===== config.mk =====
export PLATFORM = ihp-sg13g2
export DESIGN_NAME = rf_nr_1w_sc
export DESIGN_NICKNAME = d
export VERILOG_FILES = /design/src/rtl/rf_nr_1w_sc_pkg.sv /design/src/rtl/rf_nr_1w_sc_clear_seq.sv /design/src/rtl/rf_nr_1w_sc.sv
export SDC_FILE = /design/constraint.sdc
export NUM_CORES = 1
export LEC_CHECK = 0
export BUFFER_PORTS_ARGS = -buffer_cell sg13g2_buf_4
export CAP_MARGIN = 10
export CELL_PAD_IN_SITES_DETAIL_PLACEMENT = 0
export CELL_PAD_IN_SITES_GLOBAL_PLACEMENT = 1
export CORE_ASPECT_RATIO = 1.2
export CORE_MARGIN = 22
export CORE_UTILIZATION = 42
export CTS_CLUSTER_SIZE = 7
export DETAILED_ROUTE_END_ITERATION = 12
export PLACE_DENSITY = 0.65
export SLEW_MARGIN = 20
export SYNTH_ARGS = -nofsm -noshare
export SYNTH_HDL_FRONTEND = slang
export SYNTH_SLANG_ARGS = --single-unit

===== constraint.sdc =====
create_clock -name rf_clock -period 1.8 [get_ports rf_clock]
set_clock_uncertainty 0.1 [all_clocks]
set_input_delay 0.18 -clock rf_clock [delete_from_list [all_inputs] [get_ports rf_clock]]
set_output_delay 0.18 -clock rf_clock [all_outputs]
set_load 0.01 [all_outputs]

===== src/rtl/rf_nr_1w_sc_pkg.sv =====
// Shared constants for the multi-read, single-write register file with clear sweep.
package rf_nr_1w_sc_pkg;

    localparam int RF_WIDTH_DEF  = 32;
    localparam int RF_ADDR_W_DEF = 5;
    localparam int RF_NUM_RD_DEF = 2;
    localparam int RF_BYPASS_DEF = 1;

    localparam logic RF_STATE_IDLE  = 1'b0;
    localparam logic RF_STATE_CLEAR = 1'b1;

    typedef enum logic {
        ST_IDLE  = RF_STATE_IDLE,
        ST_CLEAR = RF_STATE_CLEAR
    } rf_state_e;

endpackage


===== src/rtl/rf_nr_1w_sc_clear_seq.sv =====
// Clear sequencer: owns the IDLE/CLEAR state and sweep index, and muxes the
// single array write port between the user write and the zeroing sweep.
module rf_clear_seq
    import rf_nr_1w_sc_pkg::*;
#(
    parameter int WIDTH  = RF_WIDTH_DEF,
    parameter int ADDR_W = RF_ADDR_W_DEF
) (
    input  logic              clk_i,
    input  logic              rst_i,
    input  logic              clear_req_i,
    input  logic              wr_en_i,
    input  logic [ADDR_W-1:0] wr_addr_i,
    input  logic [WIDTH-1:0]  wr_data_i,
    output logic              busy_o,
    output logic              we_o,
    output logic [ADDR_W-1:0] waddr_o,
    output logic [WIDTH-1:0]  wdata_o
);

    localparam logic [ADDR_W-1:0] IDX_LAST = '1;
    localparam logic [ADDR_W-1:0] IDX_ONE  = {{(ADDR_W-1){1'b0}}, 1'b1};

    rf_state_e         state_q;
    logic [ADDR_W-1:0] clr_idx_q;
    logic              busy_q;

    always_ff @(posedge clk_i) begin
        if (rst_i) begin
            state_q   <= ST_CLEAR;
            clr_idx_q <= '0;
            busy_q    <= 1'b1;
        end else begin
            case (state_q)
                ST_IDLE: begin
                    if (clear_req_i) begin
                        state_q   <= ST_CLEAR;
                        clr_idx_q <= '0;
                        busy_q    <= 1'b1;
                    end
                end
                ST_CLEAR: begin
                    // clear_req is deliberately not looked at here: no restart mid-sweep
                    clr_idx_q <= clr_idx_q + IDX_ONE;
                    if (clr_idx_q == IDX_LAST) begin
                        state_q <= ST_IDLE;
                        busy_q  <= 1'b0;
                    end
                end
            endcase
        end
    end

    assign busy_o = busy_q;

    // The sweep owns the write port while clearing; user writes are dropped then.
    always_comb begin
        we_o    = 1'b0;
        waddr_o = wr_addr_i;
        wdata_o = wr_data_i;
        if (!rst_i) begin
            if (state_q == ST_CLEAR) begin
                we_o    = 1'b1;
                waddr_o = clr_idx_q;
                wdata_o = '0;
            end else begin
                we_o = wr_en_i;
            end
        end
    end

endmodule


===== src/rtl/rf_nr_1w_sc.sv =====
// Register file: NUM_RD registered read ports, one write port, optional
// write-to-read bypass and a full-array clear sweep.
module rf_nr_1w_sc
    import rf_nr_1w_sc_pkg::*;
#(
    parameter int WIDTH  = RF_WIDTH_DEF,
    parameter int ADDR_W = RF_ADDR_W_DEF,
    parameter int NUM_RD = RF_NUM_RD_DEF,
    parameter int BYPASS = RF_BYPASS_DEF
) (
    input  logic                     rf_clock,
    input  logic                     rf_reset,
    input  logic [NUM_RD*ADDR_W-1:0] rf_rd_addr,
    output logic [NUM_RD*WIDTH-1:0]  rf_rd_data,
    input  logic                     rf_wr_enable,
    input  logic [ADDR_W-1:0]        rf_wr_addr,
    input  logic [WIDTH-1:0]         rf_wr_data,
    input  logic                     rf_clear_req,
    output logic                     rf_busy
);

    localparam int DEPTH = 1 << ADDR_W;

    logic [WIDTH-1:0]  mem_q [DEPTH];
    logic              we;
    logic [ADDR_W-1:0] waddr;
    logic [WIDTH-1:0]  wdata;

    rf_clear_seq #(
        .WIDTH  (WIDTH),
        .ADDR_W (ADDR_W)
    ) u_clear_seq (
        .clk_i       (rf_clock),
        .rst_i       (rf_reset),
        .clear_req_i (rf_clear_req),
        .wr_en_i     (rf_wr_enable),
        .wr_addr_i   (rf_wr_addr),
        .wr_data_i   (rf_wr_data),
        .busy_o      (rf_busy),
        .we_o        (we),
        .waddr_o     (waddr),
        .wdata_o     (wdata)
    );

    always_ff @(posedge rf_clock) begin
        if (we) begin
            mem_q[waddr] <= wdata;
        end
    end

    for (genvar p = 0; p < NUM_RD; p++) begin : g_rd
        logic [ADDR_W-1:0] ra;
        logic [WIDTH-1:0]  rd_d;
        logic [WIDTH-1:0]  rd_q;

        assign ra = rf_rd_addr[p*ADDR_W +: ADDR_W];

        // rf_busy is the registered CLEAR state, so it masks reads for the whole sweep
        always_comb begin
            rd_d = mem_q[ra];
            if (BYPASS != 0 && we && waddr == ra) begin
                rd_d = wdata;
            end
            if (rf_busy) begin
                rd_d = '0;
            end
        end

        always_ff @(posedge rf_clock) begin
            if (rf_reset) begin
                rd_q <= '0;
            end else begin
                rd_q <= rd_d;
            end
        end

        assign rf_rd_data[p*WIDTH +: WIDTH] = rd_q;
    end

endmodule

==> run metrics, run 1 <==
Critical R2R Launch=u_clear_seq.state_q$_SDFF_PP1_; most frequent cells in the layout=tiehi, dfrbpq_1, nand2_1; clock transition at the registers of the reported paths=0.02 ns; CTS tree=done; Die Area=around 0.30 sq mm; Power Total=0.0714 W; Synthesis Warnings=1; max-slew violation total from the final report=0; num ports=116; area taken by flip-flops and latches=0.0537 sq mm; die width=505 um; pre-CTS WS=-0.475 ns; most common cell after layout, fill and taps aside=tiehi; grt ovf=0; wire per inst=44.3 um; Area contributors post-synth=dfrbpq_1, mux4_1, mux2_1; initial antenna violation count=11; Lkg Pwr=approximately 8500 nW; hold path cells=3; status=finished with violations; tapcell count=0; #FFs+latches synth=1095; WS Path Type=in2reg; max cap viols=0; Metal2 wire length=about 150 mm; Worst-Skew Late Latency=0.44 ns; RSZ-0062 raised after global routing=true; hold crit path type=in2reg; area leader, netlist=dfrbpq_1; worst-path fanout max=6; worst setup margin=0.0105 ns; element type at the critical path end=flip-flop; Sum Neg Setup Slack=0 ns; VDD IR max=0.0167 V; Starting Density=0.421; Initial DRT Pass Iterations=5; Synth Area per Inst=22.8 sq um; largest buffer count on any clock path=4; DRC=0; Multi-input gate area=about 0.047 sq mm; worst hold start=rf_wr_data[8]; worst reg2reg setup slack=0.06 ns; Layout area overhead=26.2%; dpl hpwl=229 mm; FP Rows=around 150; IO Port Bufs=115; die height=roughly 600 um; top-area cell type share of the netlist area=0.501; final setup vio count=0; vias in the first global route=approximately 44000; core box area=0.254 sq mm; H-tree depth=5; WHS Endpoint=mem_q[0][8]$_DFFE_PP_; first-pass GRT wire length=404 mm; Final min period=about 1.8 ns; routability cong.=0.542; Worst Path Required=between 1.5 and 2 ns; Worst EP arrival=1.98 ns; antenna viol nets, final=0; Cells after Synth=~4700; area of the mapped netlist=between 0.1 and 0.15 sq mm; Crit path largest cell delay=roughly 0.36 ns; Inst Count DP=6353; CTS Root Cell=buf_16; wire length on Metal3=129 mm; Final Hold Fails=0; crit share post-route=0.994; fraction of layout cells with a size suffix above 1=0.164; First DRT Iteration DRCs=~2700; fin cells=6614; count of cell types in the netlist=37; Worst path slowest cell=dlygate4sd3_1; CP dominant cell by count=buf_4; crit-path cells=dlygate4sd3_1 > buf_4 > nand2b_2 > buf_2 > mux2_2 > and3_1 > nand3_1 > buf_8 > buf_4 > buf_4 > o21ai_1; R2R depth=9; sequential share of the synthesized area=0.501; pins over their fanout limit=2; PwrDens=around 530 mW/mm^2; CTS Buf Count=roughly 210; Worst Tran Pin Value=0.467 ns; CP Launch Type=primary input; net count reported at finish=6660; Metal4 wire length=about 10 mm; failing checks=fanout limit; via count=43500; vias per cell=roughly 6.6; total wire length=293 mm; CTS Sinks=around 1100; pin count of the biggest net entering global routing=17; # fillers=13300; Slew Limit Headroom=0.814; fmax=559 MHz; r2r endpoint=mem_q[24][1]$_DFFE_PP_; gr usage total=0.123
routing by layer:
metal | up-vias | part of all wire | global-route usage
Metal5 | - | 0.00044 | 0
Metal4 | 12 | 0.036 | 0.00400
Metal3 | 1073 | 0.44 | 0.197
Metal2 | 20900 | 0.52 | 0.301
Metal1 | 21500 | - | -
power breakdown:
group | internal [W] | total (W) | switching [W]
clock network | 0.0169 | 0.0252 | 0.00825
logic | 0.00436 | 0.00750 | 0.00313
registers | 0.0372 | 0.0388 | 0.00159
total | 0.0584 | 0.0714 | 0.0130
state kept, by name, summed over array words and instances (netlist names):
signal and flops:
g_rd.rd_q 64, mem_q 1024, u_clear_seq.busy_o 1, u_clear_seq.clr_idx_q 5, u_clear_seq.state_q 1
through the flow:
stage               hold WS [ns]  area (sq um)   util
finish                     0.108        135000  0.532
global route              0.0285        135000  0.532
CTS                       0.0253        135000  0.530
detailed placement         0.188        125000  0.490
global placement           0.181        125000  0.490
floorplan                  0.171        115000      -
cells in the mapped netlist:
| master | number |
|---|---|
| dfrbpq_1 | 1095 |
| nand2_1 | 777 |
| o21ai_1 | 751 |
| mux4_1 | 555 |
| mux2_1 | 459 |
| buf_1 | 208 |
| buf_2 | 161 |
| buf_4 | 161 |
| a221oi_1 | 77 |
| buf_8 | 63 |
| a21oi_1 | 62 |
| and2_1 | 61 |
| nor2_1 | 55 |
| nand3_1 | 42 |
| nand2b_1 | 27 |
| a22oi_1 | 25 |
| nor2b_1 | 21 |
| nand4_1 | 17 |
| inv_1 | 14 |
| nor3_1 | 11 |
| a21o_1 | 7 |
| or2_1 | 7 |
| xnor2_1 | 6 |
| and3_1 | 4 |
| nand2_2 | 4 |
| nand3b_1 | 4 |
| xor2_1 | 4 |
| nor4_1 | 3 |
| or3_1 | 2 |
| or4_1 | 2 |
| and4_1 | 1 |
| buf_16 | 1 |
| nand2b_2 | 1 |
| nor2_2 | 1 |
| nor3_2 | 1 |
| nor4_2 | 1 |
| tiehi | 1 |
cell families after synthesis:
logic type	share of synthesized area
buffers and inverters	0.0646
other	0.0000678
xor gates and xnor gates	0.00136
DFF	0.501
AOI/OAI and AO/OA	0.0827
muxes	0.275
and+or+nand+nor	0.0753
how the worst max path moves through the flow:
stage                                   startpoint                          end  slack [ns]  cells past startpoint
floorplan                                 rf_reset      mem_q[30][10]$_DFFE_PP_        0.26                     11
global placement                          rf_reset  g_rd[1].rd_q[10]$_SDFF_PP0_       -0.48                      9
detailed placement                        rf_reset  g_rd[1].rd_q[28]$_SDFF_PP0_       -0.47                      9
CTS                 u_clear_seq.state_q$_SDFF_PP1_  g_rd[1].rd_q[28]$_SDFF_PP0_       0.001                      9
global route        u_clear_seq.state_q$_SDFF_PP1_  g_rd[0].rd_q[11]$_SDFF_PP0_       -0.03                     10
finish                                    rf_reset       mem_q[24][1]$_DFFE_PP_        0.01                     11
critical path: cells and delay by family:
family | cells | cell delay, ns
compound gates | 1 | 0.10
buf+inv | 6 | 0.93
mux | 1 | 0.19
simple gates | 3 | 0.57
timing repair:
| action | CTS | global route |
|---|---|---|
| setup buffers | 12 | 5 |
| endpoints found under the setup margin | 215 | 287 |
| gates resized for setup | 12 | 43 |
| hold endpoints to repair | 516 | 0 |
| hold buffers | 33 | 0 |
| pin swaps | 8 | 9 |
final cells by class:
type,count,area share
flip-flops and latches,1095,0.397
diodes,3,0.000121
inverters,14,0.000564
clock buffers,209,0.0701
repair buffers,1209,0.128
tie cells,1095,0.0588
clock inverters,1,0.0000805
multi-input cells,2988,0.345
(Power assumes the default switching activity.)
==> run 2: changes to the inputs <==
- ABC_CLOCK_PERIOD_IN_PS: default -> 1520
- PLACE_DENSITY: 0.65 -> 0.67
- clock period: 1.8 -> 1.52 ns (I/O delays scaled with it)
==> run metrics, run 2 (synthesis gave the netlist of run 1 again) <==
First DRT Iteration DRCs=2718 (+1.4%); Largest Register=mem_q; clock transition at the registers of the reported paths=0.02 ns (about the same); core box area=0.254 sq mm (unchanged); Comb pwr share=0.114 (+0.009); Net Sw Power=0.0158 W (+22%); VDD IR max=0.0327 V (+96%); most frequent cells in the layout=tiehi, dfrbpq_1, o21ai_1; CTS tree=done; vias per cell=6.52 (-0.74%); Largest regs=mem_q: 1024 flops, g_rd.rd_q: 64 flops, u_clear_seq.clr_idx_q: 5 flops; max reg flops=1024 (unchanged); first-pass GRT wire length=420 mm (+4.1%); grt ovf=0 (unchanged); worst reg2reg setup slack=-0.37 ns (-0.43 ns); Power Total=0.0856 W (+20%); R2R depth=9 (unchanged); wire length on Metal3=134 mm (+3.3%); Metal4 wire length=13.2 mm (+26%); Inst Count DP=6498 (+2.3%); IO Port Bufs=115 (unchanged); pins over their fanout limit=1 (-1); fmax=529 MHz; dpl hpwl=235 mm (+2.6%); Final min period=about 1.9 ns; hold crit path type=in2reg; Worst Tran Pin Value=0.377 ns (-0.0898 ns); net count reported at finish=6951 (+4.4%); worst-path fanout max=4 (-2); H-tree depth=5 (unchanged); via count=45000 (+3.6%); Lkg Pwr=8100 nW (-4.7%); total wire length=305 mm (+4.0%); Switching Fraction=0.184 (+0.00256); failing checks=fanout limit, setup timing; sequential power share=0.538 (-0.005); Hold WS=0.145 ns (+0.0364 ns); CTS Root Cell=buf_16; Metal2 wire length=158 mm (+3.1%); CP Launch Type=flip-flop; Layout area overhead=38.2%; Initial DRT Pass Iterations=5 (unchanged); Slew Limit Headroom=0.850 (+0.0358); RSZ-0062 raised after global routing=true; element type at the critical path end=flip-flop; most common cell after layout, fill and taps aside=tiehi; hold path cells=5 (+2); gr usage total=0.127 (+0.00461); num ports=116 (unchanged); Final Hold Fails=0 (unchanged); largest buffer count on any clock path=4 (unchanged); status=finished with violations; Die Area=0.302 sq mm (unchanged); worst setup margin=-0.369 ns (-0.379 ns); final setup vio count=1088 (+1088); max-slew violation total from the final report=0 (unchanged); Starting Density=0.421 (unchanged); initial antenna violation count=2 (-9); pin count of the biggest net entering global routing=17 (unchanged); PwrDens=578 mW/mm^2 (+9.4%); Power Internal=0.0698 W (+19%); max cap viols=0 (unchanged); tapcell count=0 (unchanged); fin cells=6903 (+4.4%); crit share post-route=1.24; WS Path Type=reg2reg; CTS Sinks=1095 (unchanged); fraction of layout cells with a size suffix above 1=0.214 (+0.0503); die width=505 um (unchanged); Worst-Skew Late Latency=0.43 ns (about the same); routability cong.=0.536 (-1.1%); antenna viol nets, final=0 (unchanged); FP Rows=146 (unchanged); Sum Neg Setup Slack=-242.87 ns (-242.87 ns); clock network fraction of total power=0.348 (-0.004); wire per inst=44.1 um (-0.35%); DRC=0 (unchanged); CTS Buf Count=206 (unchanged); vias in the first global route=45300 (+3.8%); Worst Path Required=1.63 ns (-0.36 ns); die height=597 um (unchanged); Worst EP arrival=2.00 ns (+0.02 ns)
-- run 2: final timing paths --
kind,start,to
worst max-delay path,u_clear_seq.state_q$_SDFF_PP1_,g_rd[1].rd_q[25]$_SDFF_PP0_
worst min-delay path,rf_rd_addr[4],g_rd[0].rd_q[26]$_SDFF_PP0_
worst max register to register,u_clear_seq.state_q$_SDFF_PP1_,g_rd[1].rd_q[25]$_SDFF_PP0_
worst min register to register,mem_q[9][18]$_DFFE_PP_,mem_q[9][18]$_DFFE_PP_
-- run 2: critical path: stages, from the launching register on --
cell and delay, ns:
dfrbpq_2 0.21, nand2b_2 0.09, mux2_1 0.19, buf_8 0.09, xor2_1 0.16, nor4_2 0.21, buf_8 0.14, buf_16 0.08
a221oi_1 0.04, a221oi_1 0.32
-- run 2: power by group through the flow --
stage | Clock, W | Sequential [W] | Combinational (W)
after floorplan | 0 | 0.0454 | 0.00645
after global placement | 0 | 0.0461 | 0.00905
after detailed placement | 0 | 0.0462 | 0.00916
after CTS | 0.0298 | 0.0460 | 0.00958
after global routing | 0.0309 | 0.0463 | 0.0104
final | 0.0298 | 0.0460 | 0.00978
-- run 2: what timing repair did --
action,in CTS,in global routing
endpoints found under the setup margin,1088,1090
gates resized for setup,588,130
hold buffers,33,0
endpoints found under the hold margin,849,0
pin swaps,122,48
setup buffers,151,42
-- run 2: layout make-up --
type                            count  area (sq um)
Fill cell                       12100        106000
Multi-Input combinational cell   2988         47100
Antenna cell                        1          5.44
Clock buffer                      209          9480
Timing Repair Buffer             1500         29800
Inverter                           14          76.2
Clock inverter                      1          10.9
Tie cell                         1095          7950
Sequential cell                  1095         53600
-- run 2: through the flow --
stage	utilization	area [sq um]	setup slack (ns)
2_1_floorplan	-	115000	0.00436
3_3_place_gp	0.507	129000	-0.524
3_5_place_dp	0.507	129000	-0.460
4_1_cts	0.576	147000	-0.293
5_1_grt	0.582	148000	-0.492
6_report	0.582	148000	-0.369
-- run 2: metal layers --
layer | global-route usage | vias to the layer above | share of wire
Metal1 | - | 22100 | -
Metal2 | 0.312 | 21600 | 0.52
Metal3 | 0.202 | 1304 | 0.44
Metal4 | 0.00672 | 6 | 0.043
Metal5 | 0 | - | 0.00010
==> run 3: changes to the inputs <==
- BUFFER_PORTS_ARGS: -buffer_cell sg13g2_buf_4 -> default
- CTS_BUF_LIST: default -> sg13g2_buf_4 sg13g2_buf_8 sg13g2_buf_16
- DONT_BUFFER_PORTS: default -> 1
==> run metrics, run 3 (synthesis gave the netlist of run 1 again) <==
vias per cell=6.67 (+2.2%); Slew Limit Headroom=0.663 (-0.187); die height=597 um (unchanged); Final Hold Fails=17 (+17); dpl hpwl=200 mm (-15%); pin count of the biggest net entering global routing=244 (+227); Setup crit start=u_clear_seq.state_q$_SDFF_PP1_; CP Launch Type=flip-flop; Lkg Pwr=8410 nW (+3.9%); grt Metal4 use=0.00450 (-0.00222); worst reg2reg setup slack=-0.24 ns (+0.13 ns); num ports=116 (unchanged); Metal3 Track Usage GR=0.201 (-0.00129); pins over their fanout limit=4 (+3); via count=43700 (-3.0%); die width=505 um (unchanged); most frequent cells in the layout=tiehi, dfrbpq_1, o21ai_1; Worst Path Required=1.65 ns (+0.02 ns); Starting Density=0.421 (unchanged); H-tree depth=5 (unchanged); IO Port Bufs=0 (-100%); final setup vio count=1058 (-2.8%); element type at the critical path end=flip-flop; Largest Register=mem_q; routability cong.=0.520 (-3.0%); first-pass GRT wire length=404 mm (-3.9%); PwrDens=606 mW/mm^2 (+4.9%); FP Rows=146 (unchanged); clock transition at the registers of the reported paths=0.02 ns (about the same); max cap viols=0 (unchanged); max-slew violation total from the final report=0 (unchanged); CTS Sinks=1095 (unchanged); CTS tree=done; grt ovf=0 (unchanged); initial antenna violation count=13 (+11); tapcell count=0 (unchanged); total wire length=301 mm (-1.3%); Final min period=1.76 ns (-0.132 ns); net count reported at finish=6538 (-5.9%); Largest regs=mem_q: 1024 flops, g_rd.rd_q: 64 flops, u_clear_seq.clr_idx_q: 5 flops; CTS Buf Count=206 (unchanged); Top Usage Layer GRT=Metal2; Worst EP arrival=1.89 ns (-0.11 ns); VDD IR max=0.0181 V (-45%); fraction of layout cells with a size suffix above 1=0.167 (-0.0474); R2R depth=10 (+1); CTS Root Cell=buf_16; wire per inst=45.9 um (+4.0%); max reg flops=1024 (unchanged); Die Area=0.302 sq mm (unchanged); Worst Tran Pin Value=0.845 ns (+0.468 ns); DRC=0 (unchanged); worst-path fanout max=6 (+2); final core utilization=0.547 (-0.0350); fin cells=6550 (-5.1%); largest buffer count on any clock path=4 (unchanged); crit share post-route=1.16 (-0.0869); Worst-Skew Late Latency=0.44 ns (about the same); worst setup margin=-0.237 ns (+0.132 ns); WS Path Type=reg2reg; failing checks=hold timing, fanout limit, setup timing; Inst Count DP=6033 (-7.2%); fmax=569 MHz (+7.5%); RSZ-0062 raised after global routing=true; hold crit path type=in2reg; status=finished with violations; most common cell after layout, fill and taps aside=tiehi; worst hold start=rf_rd_addr[3]; Critical R2R Launch=u_clear_seq.state_q$_SDFF_PP1_; hold path cells=2 (-3); Metal2 Use GR=0.296 (-0.0160); Initial DRT Pass Iterations=5 (unchanged); vias in the first global route=43000 (-5.2%); core box area=0.254 sq mm (unchanged); Hold WS=-0.0919 ns (-0.237 ns); Layout area overhead=29.9%; First DRT Iteration DRCs=2714 (-0.15%); gr usage total=0.123 (-0.00440); antenna viol nets, final=0 (unchanged)
run 3: cell count changes in the layout (fill, tap and decap cells not counted), sizes merged:
cell | before | now
dlygate4sd3 | 33 | 56
antennanp | 1 | 61
dlygate4sd2 | 0 | 2
buf | 1676 | 1238
run 3: final timing paths:
check | end
worst max-delay path | g_rd[1].rd_q[23]$_SDFF_PP0_
worst min-delay path | g_rd[0].rd_q[24]$_SDFF_PP0_
worst max register to register | g_rd[1].rd_q[23]$_SDFF_PP0_
worst min register to register | mem_q[9][11]$_DFFE_PP_
run 3: worst max-delay path, stage by stage, from the launching register on:
cell and delay [ns]:
dfrbpq_2 0.21, buf_8 0.10, nor2b_2 0.07, a221oi_1 0.09
a21o_1 0.16, nor4_2 0.21, buf_8 0.15, buf_16 0.09
buf_16 0.07, a221oi_1 0.03, a221oi_1 0.28
run 3: final cells by class:
| cell class | count | area, sq um |
|---|---|---|
| diodes | 61 | 332 |
| tie cells | 1095 | 7950 |
| multi-input cells | 2988 | 47000 |
| flip-flops and latches | 1095 | 53600 |
| inverters | 14 | 76.2 |
| repair buffers | 1087 | 20600 |
| clock inverters | 1 | 10.9 |
| clock buffers | 209 | 9480 |
| fillers | 12800 | 115000 |
run 3: power by group:
part	switching, W	total (W)	internal [W]
combinational	0.00342	0.00872	0.00530
sequential	0.00184	0.0459	0.0440
clock	0.00976	0.0298	0.0200
total	0.0150	0.0843	0.0693
run 3: metal layers:
metal   wire, um  vias up
Metal5        79        -
Metal4     12600       12
Metal3    135000     1143
Metal2    153000    21200
Metal1         -    21300
run 3: timing repair:
action	CTS	global route
setup endpoints to repair	1088	1090
pin swaps	101	72
gates cloned	4	1
resized for setup	268	327
hold buffers	53	6
endpoints found under the hold margin	1095	12
setup buffers	77	70
run 3: through the flow:
| stage | area [sq um] | power [W] | setup TNS, ns | setup WS, ns | hold slack, ns |
|---|---|---|---|---|---|
| after floorplan | 115000 | 0.0519 | 0 | 0.00436 | 0.171 |
| after global placement | 121000 | 0.0540 | -201.02 | -0.970 | 0.122 |
| after detailed placement | 121000 | 0.0544 | -234.68 | -1.45 | 0.127 |
| after CTS | 135000 | 0.0841 | -94.73 | -0.215 | -0.381 |
| after global routing | 139000 | 0.0867 | -237.54 | -0.585 | -0.0240 |
| final | 139000 | 0.0843 | -126.89 | -0.237 | -0.0919 |
